==> config.mk <==
export PLATFORM = ihp-sg13g2
export DESIGN_NAME = branch_predict_unit
export DESIGN_NICKNAME = d
export VERILOG_FILES = /design/src/rtl/branch_pkg.sv /design/src/rtl/branch_cmp.sv /design/src/rtl/branch_predict_unit.sv
export SDC_FILE = /design/constraint.sdc
export NUM_CORES = 1
export LEC_CHECK = 0
export BUFFER_PORTS_ARGS = -buffer_cell sg13g2_buf_2
export CORE_UTILIZATION = 45
export DETAILED_ROUTE_END_ITERATION = 6
export GPL_ROUTABILITY_DRIVEN = 0
export PLACE_DENSITY = 0.63
export SLEW_MARGIN = 20
export SYNTH_ARGS = -nofsm -noshare
export SYNTH_HDL_FRONTEND = slang
export SYNTH_SLANG_ARGS = --single-unit
==> constraint.sdc <==
create_clock -name clk -period 2.8 [get_ports clk]
set_input_delay 0.28 -clock clk [delete_from_list [all_inputs] [get_ports clk]]
set_output_delay 0.28 -clock clk [all_outputs]
set_load 0.01 [all_outputs]
==> src/rtl/branch_pkg.sv <==
// branch_pkg: shared funct3 encodings, BHT counter states and the saturating counter step
package branch_pkg;
  localparam logic [2:0] F3_BEQ  = 3'b000;
  localparam logic [2:0] F3_BNE  = 3'b001;
  localparam logic [2:0] F3_BLT  = 3'b100;
  localparam logic [2:0] F3_BGE  = 3'b101;
  localparam logic [2:0] F3_BLTU = 3'b110;
  localparam logic [2:0] F3_BGEU = 3'b111;
  localparam logic [1:0] SNT = 2'b00;
  localparam logic [1:0] WNT = 2'b01;
  localparam logic [1:0] WT  = 2'b10;
  localparam logic [1:0] ST  = 2'b11;
  function automatic logic [1:0] ctr_next(input logic [1:0] c, input logic taken);
    return taken ? (c == ST ? ST : c + 2'd1) : (c == SNT ? SNT : c - 2'd1);
  endfunction
endpackage

==> src/rtl/branch_cmp.sv <==
// branch_cmp: RV32I branch condition evaluator with illegal-encoding flag
module branch_cmp import branch_pkg::*; #(
  parameter int XLEN = 32
) (
  input  logic [XLEN-1:0] a,
  input  logic [XLEN-1:0] b,
  input  logic [2:0]      funct3,
  output logic            cond_true,
  output logic            illegal
);
  logic eq, lt, ltu;
  always_comb begin
    eq = a == b;
    lt = $signed(a) < $signed(b);
    ltu = a < b;
    illegal = funct3[2:1] == 2'b01;
    cond_true = funct3 == F3_BEQ  ? eq :
                funct3 == F3_BNE  ? !eq :
                funct3 == F3_BLT  ? lt :
                funct3 == F3_BGE  ? !lt :
                funct3 == F3_BLTU ? ltu :
                funct3 == F3_BGEU ? !ltu : 1'b0;
  end
endmodule

==> src/rtl/branch_predict_unit.sv <==
// branch_predict_unit: branch resolution, 2-bit BHT prediction/training and statistics
module branch_predict_unit import branch_pkg::*; #(
  parameter int         XLEN      = 32,
  parameter int         BHT_DEPTH = 64,
  parameter logic [1:0] CTR_INIT  = 2'b01,
  parameter int         STAT_W    = 16
) (
  input  logic              clk,
  input  logic              rst_n,
  input  logic [XLEN-1:0]   pred_pc,
  output logic              pred_taken,
  input  logic              res_valid,
  input  logic [XLEN-1:0]   res_pc,
  input  logic              res_is_branch,
  input  logic              res_is_jump,
  input  logic [2:0]        res_funct3,
  input  logic              res_pred_taken,
  input  logic [XLEN-1:0]   rs1_data,
  input  logic [XLEN-1:0]   rs2_data,
  output logic              take_branch,
  output logic              mispredict,
  output logic              illegal_cond,
  input  logic              clr_stats,
  output logic [STAT_W-1:0] branch_cnt,
  output logic [STAT_W-1:0] mispredict_cnt
);
  localparam int IDX_W = $clog2(BHT_DEPTH);
  logic [1:0] bht [BHT_DEPTH];
  logic [IDX_W-1:0] pred_idx, res_idx;
  logic cond_true, illegal, is_jump, is_br, legal_br;
  branch_cmp #(.XLEN(XLEN)) u_cmp (
    .a(rs1_data), .b(rs2_data), .funct3(res_funct3), .cond_true(cond_true), .illegal(illegal)
  );
  always_comb begin
    pred_idx = pred_pc[IDX_W+1:2];
    res_idx = res_pc[IDX_W+1:2];
    pred_taken = bht[pred_idx][1];
    is_jump = res_valid & res_is_jump;
    is_br = res_valid & res_is_branch & !res_is_jump;
    illegal_cond = is_br & illegal;
    legal_br = is_br & !illegal;
    take_branch = is_jump | (legal_br & cond_true);
    mispredict = legal_br & (cond_true != res_pred_taken);
  end
  always_ff @(posedge clk or negedge rst_n) begin
    if (!rst_n) begin
      for (int i = 0; i < BHT_DEPTH; i++) bht[i] <= CTR_INIT;
    end else if (legal_br) begin
      bht[res_idx] <= ctr_next(bht[res_idx], cond_true);
    end
  end
  always_ff @(posedge clk or negedge rst_n) begin
    if (!rst_n) begin
      branch_cnt <= '0;
      mispredict_cnt <= '0;
    end else if (clr_stats) begin
      branch_cnt <= '0;
      mispredict_cnt <= '0;
    end else begin
      if (legal_br && !(&branch_cnt)) branch_cnt <= branch_cnt + STAT_W'(1);
      if (mispredict && !(&mispredict_cnt)) mispredict_cnt <= mispredict_cnt + STAT_W'(1);
    end
  end
endmodule

# ---- Word-level counts from Yosys, hierarchy flattened
# Cells that the tools add are included.
dict set report totals {
  reg_bits 160
  latchBits 0
  ram_bits 0
  rom_bits 0
  in_bits 138
  out_inout_bits 36
  wordCells 132
  memories 0
}
dict set report op_classes {
  add_sub_neg 4
  mul 0
  div_mod_pow 0
  order_cmp 5
  n_eq_ne 9
  shift 0
  muxes 22
  bitwise 10
  n_reduce_logical 16
}
# op count
set ops {}
lappend ops {{$bwmux 128} 1}
lappend ops {{$lt 32x32->1} 2}
lappend ops {{$mux 16} 4}
lappend ops {{$add 16x1->16 const B} 2}
lappend ops {{$eq 32x32->1} 1}
lappend ops {{$reduce_and 16->1} 2}
lappend ops {{$bmux 2 s6} 2}
lappend ops {{$mux 2} 8}
lappend ops {{$ge 7x7->1 const B} 2}
lappend ops {{$not 6->7} 2}
lappend ops {{$demux 2 s6} 1}
lappend ops {{$eq 3x3->1 const B} 4}
lappend ops {{$and 1x1->1} 7}
lappend ops {{$logic_not 1->1} 7}
lappend ops {{$lt 7x1->1 const B} 1}
lappend ops {{$mux 1} 6}
lappend ops {{$reduce_bool 2->1} 2}
lappend ops {{$eq 3x1->1 const B} 1}
lappend ops {{$logic_and 1x1->1} 3}
lappend ops {{$logic_not 3->1} 1}
lappend ops {{$add 2x1->2 const B} 1}
lappend ops {{$eq 2x1->1 const B} 1}
lappend ops {{$eq 2x2->1 const B} 1}
lappend ops {{$logic_not 2->1} 1}
lappend ops {{other kinds (3)} 3}

# ---- Longest topological paths before layout
# Gate-level depths: netlist of run 1.
dict set report logic_depth {
  word_depth 13
  mapped_depth 15
  depth_no_buf 11
}

# ---- Modules after synthesis
# A second synthesis of run 1 with hierarchy kept.
dict set report hier_totals {
  cells_unflattened 1285
  hier_area_um2 19564.2
}
# mod n_inst cells_each area_each_um2
set modules_own_cells {}
lappend modules_own_cells {branch_predict_unit 1 1040 17218.4}
lappend modules_own_cells {branch_cmp 1 245 2345.8}

# ---- Worst setup path before layout of run 1
# Ideal clock, no wire load.
dict set report synth_path {
  path_kind {in2out}
  startpoint {input rs2_data[21]}
  endpoint {output mispredict}
  arrival_ns 1.874
  slack_ns 0.646
  stages 14
  path_buffers 3
  path_cell_list {nor2b_1 > or4_1 > buf_4 > nor4_1 > and4_1 > nand2_2 > xor2_1 > a221oi_1 > a22oi_1 > and2_1 > buf_8 > buf_8 > xnor2_1 > nor2_1}
}
dict set report synth_via {
  elab_chain_len 10
}
# item line
set synth_lines {}
lappend synth_lines {{start, declared} branch_predict_unit.sv:19} ;# input logic [XLEN-1:0] rs2_data,
lappend synth_lines {{$lt 32x32->1} branch_cmp.sv:15} ;# ltu = a < b;
lappend synth_lines {{$logic_not 1->1} branch_cmp.sv:22} ;# funct3 == F3_BGEU ? !ltu : 1'b0;
lappend synth_lines {{$mux 1} branch_cmp.sv:22}
lappend synth_lines {{$mux 1} branch_cmp.sv:21} ;# funct3 == F3_BLTU ? ltu :
lappend synth_lines {{$mux 1} branch_cmp.sv:20} ;# funct3 == F3_BGE ? !lt :
lappend synth_lines {{$mux 1} branch_cmp.sv:19} ;# funct3 == F3_BLT ? lt :
lappend synth_lines {{$mux 1} branch_cmp.sv:18} ;# funct3 == F3_BNE ? !eq :
lappend synth_lines {{$mux 1 (*)} branch_cmp.sv:17} ;# cond_true = funct3 == F3_BEQ ? eq :
lappend synth_lines {{$ne 1x1->1 (*)} branch_predict_unit.sv:43} ;# mispredict = legal_br & (cond_true != res_pred_taken);
lappend synth_lines {{$and 1x1->1 (*)} branch_predict_unit.sv:43}
lappend synth_lines {{end, declared} branch_predict_unit.sv:21} ;# output logic mispredict,
# Every way passes the cells marked *; elsewhere a longest branch is shown, timed or not.

# ---- Final worst setup path of run 1
dict set report layout_path {
  startpoint {input rs2_data[21]}
  endpoint {output take_branch}
}
dict set report layout_via {
  elab_chain_len 10
}
# item line
set layout_lines {}
lappend layout_lines {{$lt 32x32->1} branch_cmp.sv:15}
lappend layout_lines {{$logic_not 1->1} branch_cmp.sv:22}
lappend layout_lines {{$mux 1} branch_cmp.sv:22}
lappend layout_lines {{$mux 1} branch_cmp.sv:21}
lappend layout_lines {{$mux 1} branch_cmp.sv:20}
lappend layout_lines {{$mux 1} branch_cmp.sv:19}
lappend layout_lines {{$mux 1} branch_cmp.sv:18}
lappend layout_lines {{$mux 1 (*)} branch_cmp.sv:17}
lappend layout_lines {{$and 1x1->1 (*)} branch_predict_unit.sv:42} ;# take_branch = is_jump | (legal_br & cond_true);
lappend layout_lines {{$or 1x1->1 (*)} branch_predict_unit.sv:42}
lappend layout_lines {{end, declared} branch_predict_unit.sv:20} ;# output logic take_branch,
# Marked as above.

==> flow_metrics.tcl, run 1 <==
set metrics [dict create \
    status "complete, but fails checks" \
    violations "fanout limit" \
    postCtsHoldBufs 0 \
    antenna_found_initial 0 \
    timing.fmax_mhz 399 \
    drc_errors 0 \
    synth_seq_cells 160 \
    cts.path.max_buffers 3 \
    path_delay_family "simple AND/OR/NAND/NOR gates" \
    synth-compound-area-share_pct 7.51 \
    initial_core_util_pct 46.2 \
    worst_path_max_delay_cell "or4_1" \
    viasPerCell 6.62 \
    ys_top_cells_by_count "160 x dfrbpq_1, 155 x mux2_1, 96 x nand2_1, 79 x nor2_1" \
    synth_ff_type "dfrbpq_1" \
    dieArea_um2 55600 \
    vias 8144 \
    max-cap-violations 0 \
    avgSynthCellArea_um2 17.9 \
    final_hold_viol_count 0 \
    crit_path_max_fanout 7 \
    required_ns 2.52 \
    synth_xor_area_share_pct 2.40 \
    synth_top_area_share_pct 43.2 \
    grt_overflow 0 \
    postCtsSetupRepairBufs 0 \
    num-fill-cells 2213 \
    leakagePower_nw 1290 \
    dp.cells 1182 \
    yosys.area_share.simple_pct 20.4 \
    drt_pass1_iterations 5 \
    synthCells 1017 \
    cpPeakStageDelay_ns 0.28 \
    layout.nets 1371 \
    maxSlewHeadroom_pct 76.5 \
    vdd_drop_max_v 0.00849 \
    area_delta_synth_final_pct 14.0 \
    portBuffers 121 \
    path_buf_inv 3 \
    fin_hold_ws_ns 0.179 \
    crit_type "input port to output pin" \
    clock_latency_ns 0.37 \
    grt_pass1_vias 8607 \
    drv_fanout 1 \
    power.density_nw_per_um2 300 \
    cpMostUsedCell "buf_2" \
    synth_cell_type_count 36 \
    cts-buffers-inserted 49 \
    finalWirelength_mm 39.1 \
    setup_viol 0 \
    syn_area_um2 18200 \
    detail-route-antenna-nets 0 \
    die_w_um 236 \
    end_kind "output pin" \
    cts_resized 0 \
    synth_comb_area_leader "multiplexers" \
    dr.first_iter.drc_count 508 \
    critPathLaunchType "input port" \
    synth.most_common_cell "dfrbpq_1" \
    hpwl_mm 30.9 \
    grt_pass1_wl_mm 59.8 \
    synth_top_area_cell "dfrbpq_1" \
    stdcell_count 1231 \
    final.min_clock_period_ns 2.51 \
    setup_tns_ns 0 \
    io-pin-count 174 \
    tritoncts "done" \
    tightest_slew_ns 0.590 \
    post-route-util_pct 52.6 \
    tap_cells 0 \
    yosysSeqAreaShare_pct 43.2 \
    clkTransAtPathRegs_ns 0.03 \
    die_y_um 236 \
    yosys_warnings 1 \
    fp-row-count 52 \
    root_buffer "buf_8" \
    synth_nets 1155 \
    grt_max_degree 17 \
    post-route-period-util_pct 89.6 \
    drive_gt1_share_pct 15.5 \
    rsz0062_at_grt "false" \
    htreeDepth 5 \
    arrival_ns 2.23 \
    numClockSinks 160 \
    report.final.slew_viol_count 0 \
    crit_chain "buf_2, nor2b_1, or4_1, nor4_1, and4_1, nand2_2, xor2_1, a221oi_1, a22oi_1, and2_1, buf_1, o21ai_1, buf_2" \
    synth_mux_area_share_pct 20.5 \
    min_path_type "input port to async pin" \
    core_area_um2 39300 \
    antenna_cells 0 \
    wl_per_cell_um 31.7 \
    synth_area_leaders "dfrbpq_1 43%, mux2_1 15%, mux4_1 5.0%" \
    track_usage_pct 9.30 \
    skew_ns 0.0128 \
]
## sequential cells by signal, summed over array words and instances (netlist names)
name,flops
bht,128
mispredict_cnt,16
branch_cnt,16
## stage by stage
stage	setup WS (ns)	cell area (µm²)	power (mW)
after floorplan	0.646	18200	3.66
after global placement	0.212	19200	3.78
after detailed placement	0.138	19200	3.79
after CTS	0.275	20700	6.23
after global routing	0.0861	20700	6.39
final	0.292	20700	6.21
## cells in the final DEF, fill, tap and decap left out, types with 9 or more instances in the layout
cell      instances
nand3_1          14
buf_2           134
xnor2_1          17
nor4_1           14
nor2b_1          44
and4_1           16
nor3_1           29
and2_1           20
mux4_1           24
and3_1           13
xor2_1           13
nand4_1          18
inv_1            35
nand2_1          96
buf_8            35
nor2_1           79
dfrbpq_1        160
mux2_1          155
a221oi_1          9
o21ai_1          53
a22oi_1          38
buf_1            92
buf_16           16
a21oi_1          30
nand2b_1         53
## final cells by class
class	instances	area, µm²	area share, %
sequential	160	7840	37.9
timing repair buffer	229	1950	9.39
inverter	35	191	0.920
clock buffer	49	1500	7.26
multi-input combinational	758	9230	44.6
## per-layer routing
metal | vias to the layer above | GRT usage [%] | wire length [µm]
Metal2 | 3803 | 21.6 | 19400
Metal4 | 2 | 0.133 | 1110
Metal1 | 4186 | - | -
Metal5 | - | 0 | 20
Metal3 | 153 | 16.0 | 18600
## worst paths after layout
check,start,endpoint,slack [ns],cells past startpoint
min reg2reg,branch_cnt[7],branch_cnt[7],0.31,2
max,rs2_data[21],take_branch,0.29,13
min in group clk,clr_stats,mispredict_cnt[2],0.21,3
max reg2reg,mispredict_cnt[0],mispredict_cnt[7],0.32,12
min,rst_n,mispredict_cnt[10],0.18,1
max in group asynchronous,rst_n,bht[112],1.79,5
## power by group
group	switching, mW	internal (mW)	total (mW)
clock network	0.748	1.69	2.44
registers	0.0343	3.21	3.24
logic	0.285	0.238	0.524
total	1.07	5.14	6.21
## logic make-up after synthesis
| family | Yosys count |
|---|---|
| AND/OR/NAND/NOR | 414 |
| buffers and inverters | 99 |
| XOR/XNOR | 30 |
| multiplexers | 179 |
| flip-flops | 160 |
| AO/OA/AOI/OAI | 135 |
(Power assumes the default switching activity.)
==> run 2, diff against run 1 <==
- ABC_AREA: unset -> 1
- PLACE_DENSITY: 0.63 -> 0.64
==> flow_metrics.tcl, run 2 <==
set metrics [dict create \
    area_delta_synth_final_pct 16.9 \
    hpwl_mm 29.7 \
    dr.first_iter.drc_count 401 \
    ys_top_cells_by_count "270 x nor2_1, 202 x nand2_1, 160 x dfrbpq_1, 158 x inv_1, 128 x a21oi_1" \
    final.min_clock_period_ns 2.17 \
    num-fill-cells 2203 \
    tap_cells 0 \
    max-cap-violations 0 \
    report.final.slew_viol_count 0 \
    initial_core_util_pct 45.9 \
    cts-buffers-inserted 49 \
    drc_errors 0 \
    tritoncts "done" \
    drt_pass1_iterations 5 \
    track_usage_pct 9.19 \
    r2r_start "mispredict_cnt[0]" \
    reg2reg_slack_ns 0.69 \
    yosys_warnings 1 \
    io-pin-count 174 \
    synth_top_area_share_pct 45.2 \
    r2r_end "mispredict_cnt[6]" \
    grt_max_degree 17 \
    power.density_nw_per_um2 308 \
    grt_pass1_vias 9055 \
    vdd_drop_max_v 0.00463 \
    finalWirelength_mm 37.3 \
    synth_ff_type "dfrbpq_1" \
    viasPerCell 5.95 \
    antenna_cells 0 \
    htreeDepth 5 \
    root_buffer "buf_8" \
    violations "fanout limit" \
    status "complete, but fails checks" \
    avgSynthCellArea_um2 13.2 \
    post-route-util_pct 53.7 \
    rsz0062_at_grt "false" \
    clock_latency_ns 0.37 \
    synth_top_area_cell "dfrbpq_1" \
    mostFrequentLayoutCells "270 x nor2_1, 202 x nand2_1, 160 x dfrbpq_1" \
    wl_per_cell_um 24.2 \
    crit_type "input port to output pin" \
    required_ns 2.52 \
    fin_hold_ws_ns 0.0559 \
    layout.cells.most_common "nor2_1" \
    leakagePower_nw 1190 \
    synth.most_common_cell "nor2_1" \
    portBuffers 121 \
    tightest_slew_ns 0.324 \
    postCtsSetupRepairBufs 0 \
    cp-endpoint "mispredict" \
    end_kind "output pin" \
    crit_path_max_fanout 5 \
    synth_nets 1454 \
    clkTransAtPathRegs_ns 0.03 \
    skew_ns 0.00894 \
    cts_resized 0 \
    setup_tns_ns 0 \
    die_y_um 231 \
    setup_viol 0 \
    r2r_cells 26 \
    top_regs "bht x128, branch_cnt x16, mispredict_cnt x16" \
    cts.path.max_buffers 3 \
    synthCells 1316 \
    synth_area_leaders "dfrbpq_1 45%, nor2_1 11%, nand2_1 8.5%" \
    vias 9183 \
    antenna_found_initial 0 \
    critPathLaunchType "input port" \
    postCtsHoldBufs 0 \
    drv_fanout 1 \
    largest_reg_flops 128 \
    yosysSeqAreaShare_pct 45.2 \
    timing.fmax_mhz 461 \
    synth_seq_cells 160 \
    maxSlewHeadroom_pct 87.1 \
    post-route-period-util_pct 77.5 \
    final_hold_viol_count 0 \
    cp-startpoint "rs2_data[31]" \
    syn_area_um2 17300 \
    synth_cell_type_count 33 \
    fp-row-count 51 \
    core_area_um2 37800 \
    grt_overflow 0 \
    layout.nets 1684 \
    die_w_um 231 \
    min_path_type "input port to register" \
    dieArea_um2 53500 \
    detail-route-antenna-nets 0 \
    grt_pass1_wl_mm 58.5 \
    drive_gt1_share_pct 14.5 \
    arrival_ns 1.89 \
    regMostFlops "bht" \
    numClockSinks 160 \
]
## run 2: area by class of cell
class	count	area, µm²	share of cell area [%]
timing repair buffer	223	1890	9.32
inverter	168	936	4.62
multi-input combinational	944	8110	40.0
clock buffer	49	1500	7.42
sequential	160	7840	38.7
## run 2: through the flow
step / std cells / power [mW] / instance area, µm² / worst slack [ns]
finish: 1544 / 6.24 / 20300 / 0.629
global route: 1544 / 6.45 / 20300 / 0.376
CTS: 1544 / 6.26 / 20300 / 0.619
detailed placement: 1495 / 3.81 / 18800 / 0.236
global placement: 1495 / 3.80 / 18800 / 0.263
floorplan: 1316 / 3.59 / 17300 / 1.02
## run 2: routing by layer
layer   vias up  GRT usage, %  wire (µm)
Metal3      180          15.6      17200
Metal1     4872             -          -
Metal5        -             0          0
Metal4        0        0.0649       1220
Metal2     4131          21.7      18900
## run 2: how the worst min path moves through the flow
stage | from | to | slack [ns] | depth (start not counted)
4_1_cts | clr_stats | mispredict_cnt[15] | 0.03 | 2
5_1_grt | clr_stats | mispredict_cnt[15] | 0.02 | 2
3_5_place_dp | branch_cnt[7] | branch_cnt[7] | 0.29 | 2
6_report | clr_stats | mispredict_cnt[15] | 0.06 | 2
2_1_floorplan | bht[50] | bht[50] | 0.28 | 2
3_3_place_gp | bht[26] | bht[26] | 0.29 | 2
## run 2: logic make-up after synthesis
kind of cell | Yosys count | share of synthesized area (%)
AND/OR/NAND/NOR | 656 | 30.3
AO/OA/AOI/OAI | 269 | 14.6
buffers and inverters | 212 | 8.06
flip-flops | 160 | 45.2
multiplexers | 12 | 1.26
XOR/XNOR | 7 | 0.586
## run 2: power breakdown
group	switching [mW]	internal, mW
logic	0.372	0.206
clock network	0.759	1.69
registers	0.0410	3.17
## run 2: critical path: stages
cell      delay [ns]
buf_2           0.06
nand2b_1        0.13
nand2_1         0.09
a21oi_1         0.10
nand2_1         0.12
nor2_1          0.11
nand2_1         0.14
nor2b_2         0.10
nand2_1         0.07
o21ai_1         0.10
nor2_1          0.06
nor2_2          0.13
a21oi_1         0.13
nor2_1          0.14
buf_2           0.13
==> run 3, diff against run 2 <==
- ABC_AREA: 1 -> 0
- PLACE_DENSITY: 0.64 -> 0.66
- clock period: 2.8 -> 1.8 ns (I/O delays scaled with it)
==> flow_metrics.tcl, run 3 (synthesis gave the netlist of run 1 again) <==
set metrics [dict create \
    status "complete, but fails checks" \
    violations "fanout limit, setup timing" \
    drive_gt1_share_pct 20.5 \
    power.density_nw_per_um2 428 \
    leakagePower_nw 1160 \
    setup_tns_ns -3.91 \
    cpMostUsedCell "buf_8" \
    r2r_end "mispredict_cnt[8]" \
    final.min_clock_period_ns 1.96 \
    crit_chain "buf_8, nor2b_2, or4_1, buf_2, buf_8, nor2_2, o21ai_1, a21oi_1, a21oi_1, o21ai_1, mux2_1, and2_2, buf_8, buf_8, o21ai_1, buf_2" \
    tightest_slew_ns 0.255 \
    crit_cells 16 \
    grt_max_degree 17 \
    mostFrequentLayoutCells "234 x buf_1, 156 x dfrbpq_1, 155 x mux2_1, 155 x buf_2, 93 x nand2_1" \
    cp-endpoint "take_branch" \
    post-route-period-util_pct 109 \
    cts.path.max_buffers 3 \
    vias 9037 \
    report.final.slew_viol_count 0 \
    regMostFlops "bht" \
    vdd_drop_max_v 0.00837 \
    antenna_cells 0 \
    reg2reg_slack_ns -0.07 \
    wl_per_cell_um 28.6 \
    maxSlewHeadroom_pct 89.8 \
    r2r_cells 12 \
    antenna_found_initial 0 \
    grt_overflow 0 \
    die_y_um 236 \
    io-pin-count 174 \
    layout.cells.most_common "buf_1" \
    path_delay_family "buffers and inverters" \
    hpwl_mm 32.4 \
    dr.first_iter.drc_count 580 \
    finalWorstSetupSlack_ns -0.161 \
    post-route-util_pct 59.7 \
    setup_viol 70 \
    die_w_um 236 \
    numClockSinks 160 \
    top_regs "bht x128, branch_cnt x16, mispredict_cnt x16" \
    final_hold_viol_count 0 \
    grt_pass1_wl_mm 63.2 \
    timing.fmax_mhz 510 \
    critPathLaunchType "input port" \
    drc_errors 0 \
    layout.nets 1579 \
    required_ns 1.62 \
    min_path_type "input port to register" \
    end_kind "output pin" \
    skew_ns 0.0122 \
    drv_fanout 1 \
    viasPerCell 6.27 \
    detail-route-antenna-nets 0 \
    rsz0062_at_grt "true" \
    track_usage_pct 9.77 \
    core_area_um2 39300 \
    clkTransAtPathRegs_ns 0.02 \
    dieArea_um2 55600 \
    fp-row-count 52 \
    max-cap-violations 0 \
    path_buf_inv 6 \
    postCtsHoldBufs 0 \
    crit_type "input port to output pin" \
    area_delta_synth_final_pct 29.3 \
    final-seq-area_um2 7850 \
    cpPeakStageDelay_ns 0.23 \
    tap_cells 0 \
    initial_core_util_pct 46.2 \
    portBuffers 121 \
    worst_path_max_delay_cell "or4_1" \
    arrival_ns 1.78 \
    grt_pass1_vias 9391 \
    clock_latency_ns 0.37 \
    cp-startpoint "rs2_data[19]" \
    tritoncts "done" \
    dpl_worst_slack_ns -0.393 \
    htreeDepth 5 \
    finalWirelength_mm 41.3 \
    r2r_start "mispredict_cnt[3]" \
    largest_reg_flops 128 \
    cts-buffers-inserted 49 \
    crit_path_max_fanout 4 \
    multiInputGateArea_um2 9410 \
    num-fill-cells 2047 \
    drt_pass1_iterations 4 \
    root_buffer "buf_8" \
]
[run 3: cell count changes in the layout (fill, tap and decap cells not counted), moves of 25 or more]
cell | before | now
nand2_1 | 202 | 93
inv_1 | 158 | 35
o21ai_1 | 97 | 53
nand2b_1 | 24 | 53
buf_1 | 87 | 234
nand3_1 | 48 | 14
nor2b_1 | 12 | 37
buf_8 | 34 | 63
nor2_1 | 270 | 76
a21oi_1 | 128 | 28
mux2_1 | 12 | 155
[run 3: timing repair]
item                                    CTS  global route
endpoints found under the setup margin   23           139
resized for setup                        19            69
setup buffers                            21            13
pin swaps                                12            29
[run 3: worst min path at each step]
stage	startpoint	end	slack, ns	cells past startpoint
final	clr_stats	mispredict_cnt[9]	0.1	3
after global placement	branch_cnt[7]	branch_cnt[7]	0.29	2
after detailed placement	branch_cnt[7]	branch_cnt[7]	0.30	2
after CTS	clr_stats	mispredict_cnt[9]	0.08	3
after floorplan	rst_n	bht[0]	0.28	0
after global routing	clr_stats	mispredict_cnt[11]	0.08	3
[run 3: report_power, final]
group / switching (mW) / internal, mW
Clock: 1.17 / 2.64
Combinational: 0.518 / 0.677
Sequential: 0.0546 / 4.99
[run 3: per-layer routing]
layer,track usage (%),wire [µm],vias to the layer above
Metal1,-,-,4617
Metal2,23.6,21000,4176
Metal3,16.0,18500,244
Metal4,0.250,1740,0
Metal5,0,0,-
[run 3: layout make-up]
cell class	instances	share of cell area, %
multi-input cells	758	40.1
flip-flops and latches	160	33.4
repair buffers	437	19.2
clock buffers	51	6.47
inverters	35	0.811
[run 3: worst register-to-register path, stage delays in order (launching register included)]
cell and delay, ns:
dfrbpq_2 0.18, and4_1 0.19, and4_1 0.17, and2_1 0.11, and3_1 0.14, and2_1 0.10, and3_1 0.15, nand4_1 0.14
buf_4 0.14, buf_8 0.09, and3_1 0.08, mux2_1 0.13, mux2_1 0.13
[run 3: metrics by stage]
| step | hold WS, ns | instances | total power [mW] | instance area [µm²] |
|---|---|---|---|---|
| 6_report | 0.0972 | 1441 | 10.1 | 23500 |
| 5_1_grt | 0.0847 | 1441 | 10.3 | 23500 |
| 4_1_cts | 0.0756 | 1434 | 9.90 | 22700 |
| 3_5_place_dp | 0.295 | 1364 | 6.05 | 20900 |
| 3_3_place_gp | 0.292 | 1364 | 6.04 | 20900 |
| 2_1_floorplan | 0.277 | 1017 | 5.69 | 18200 |
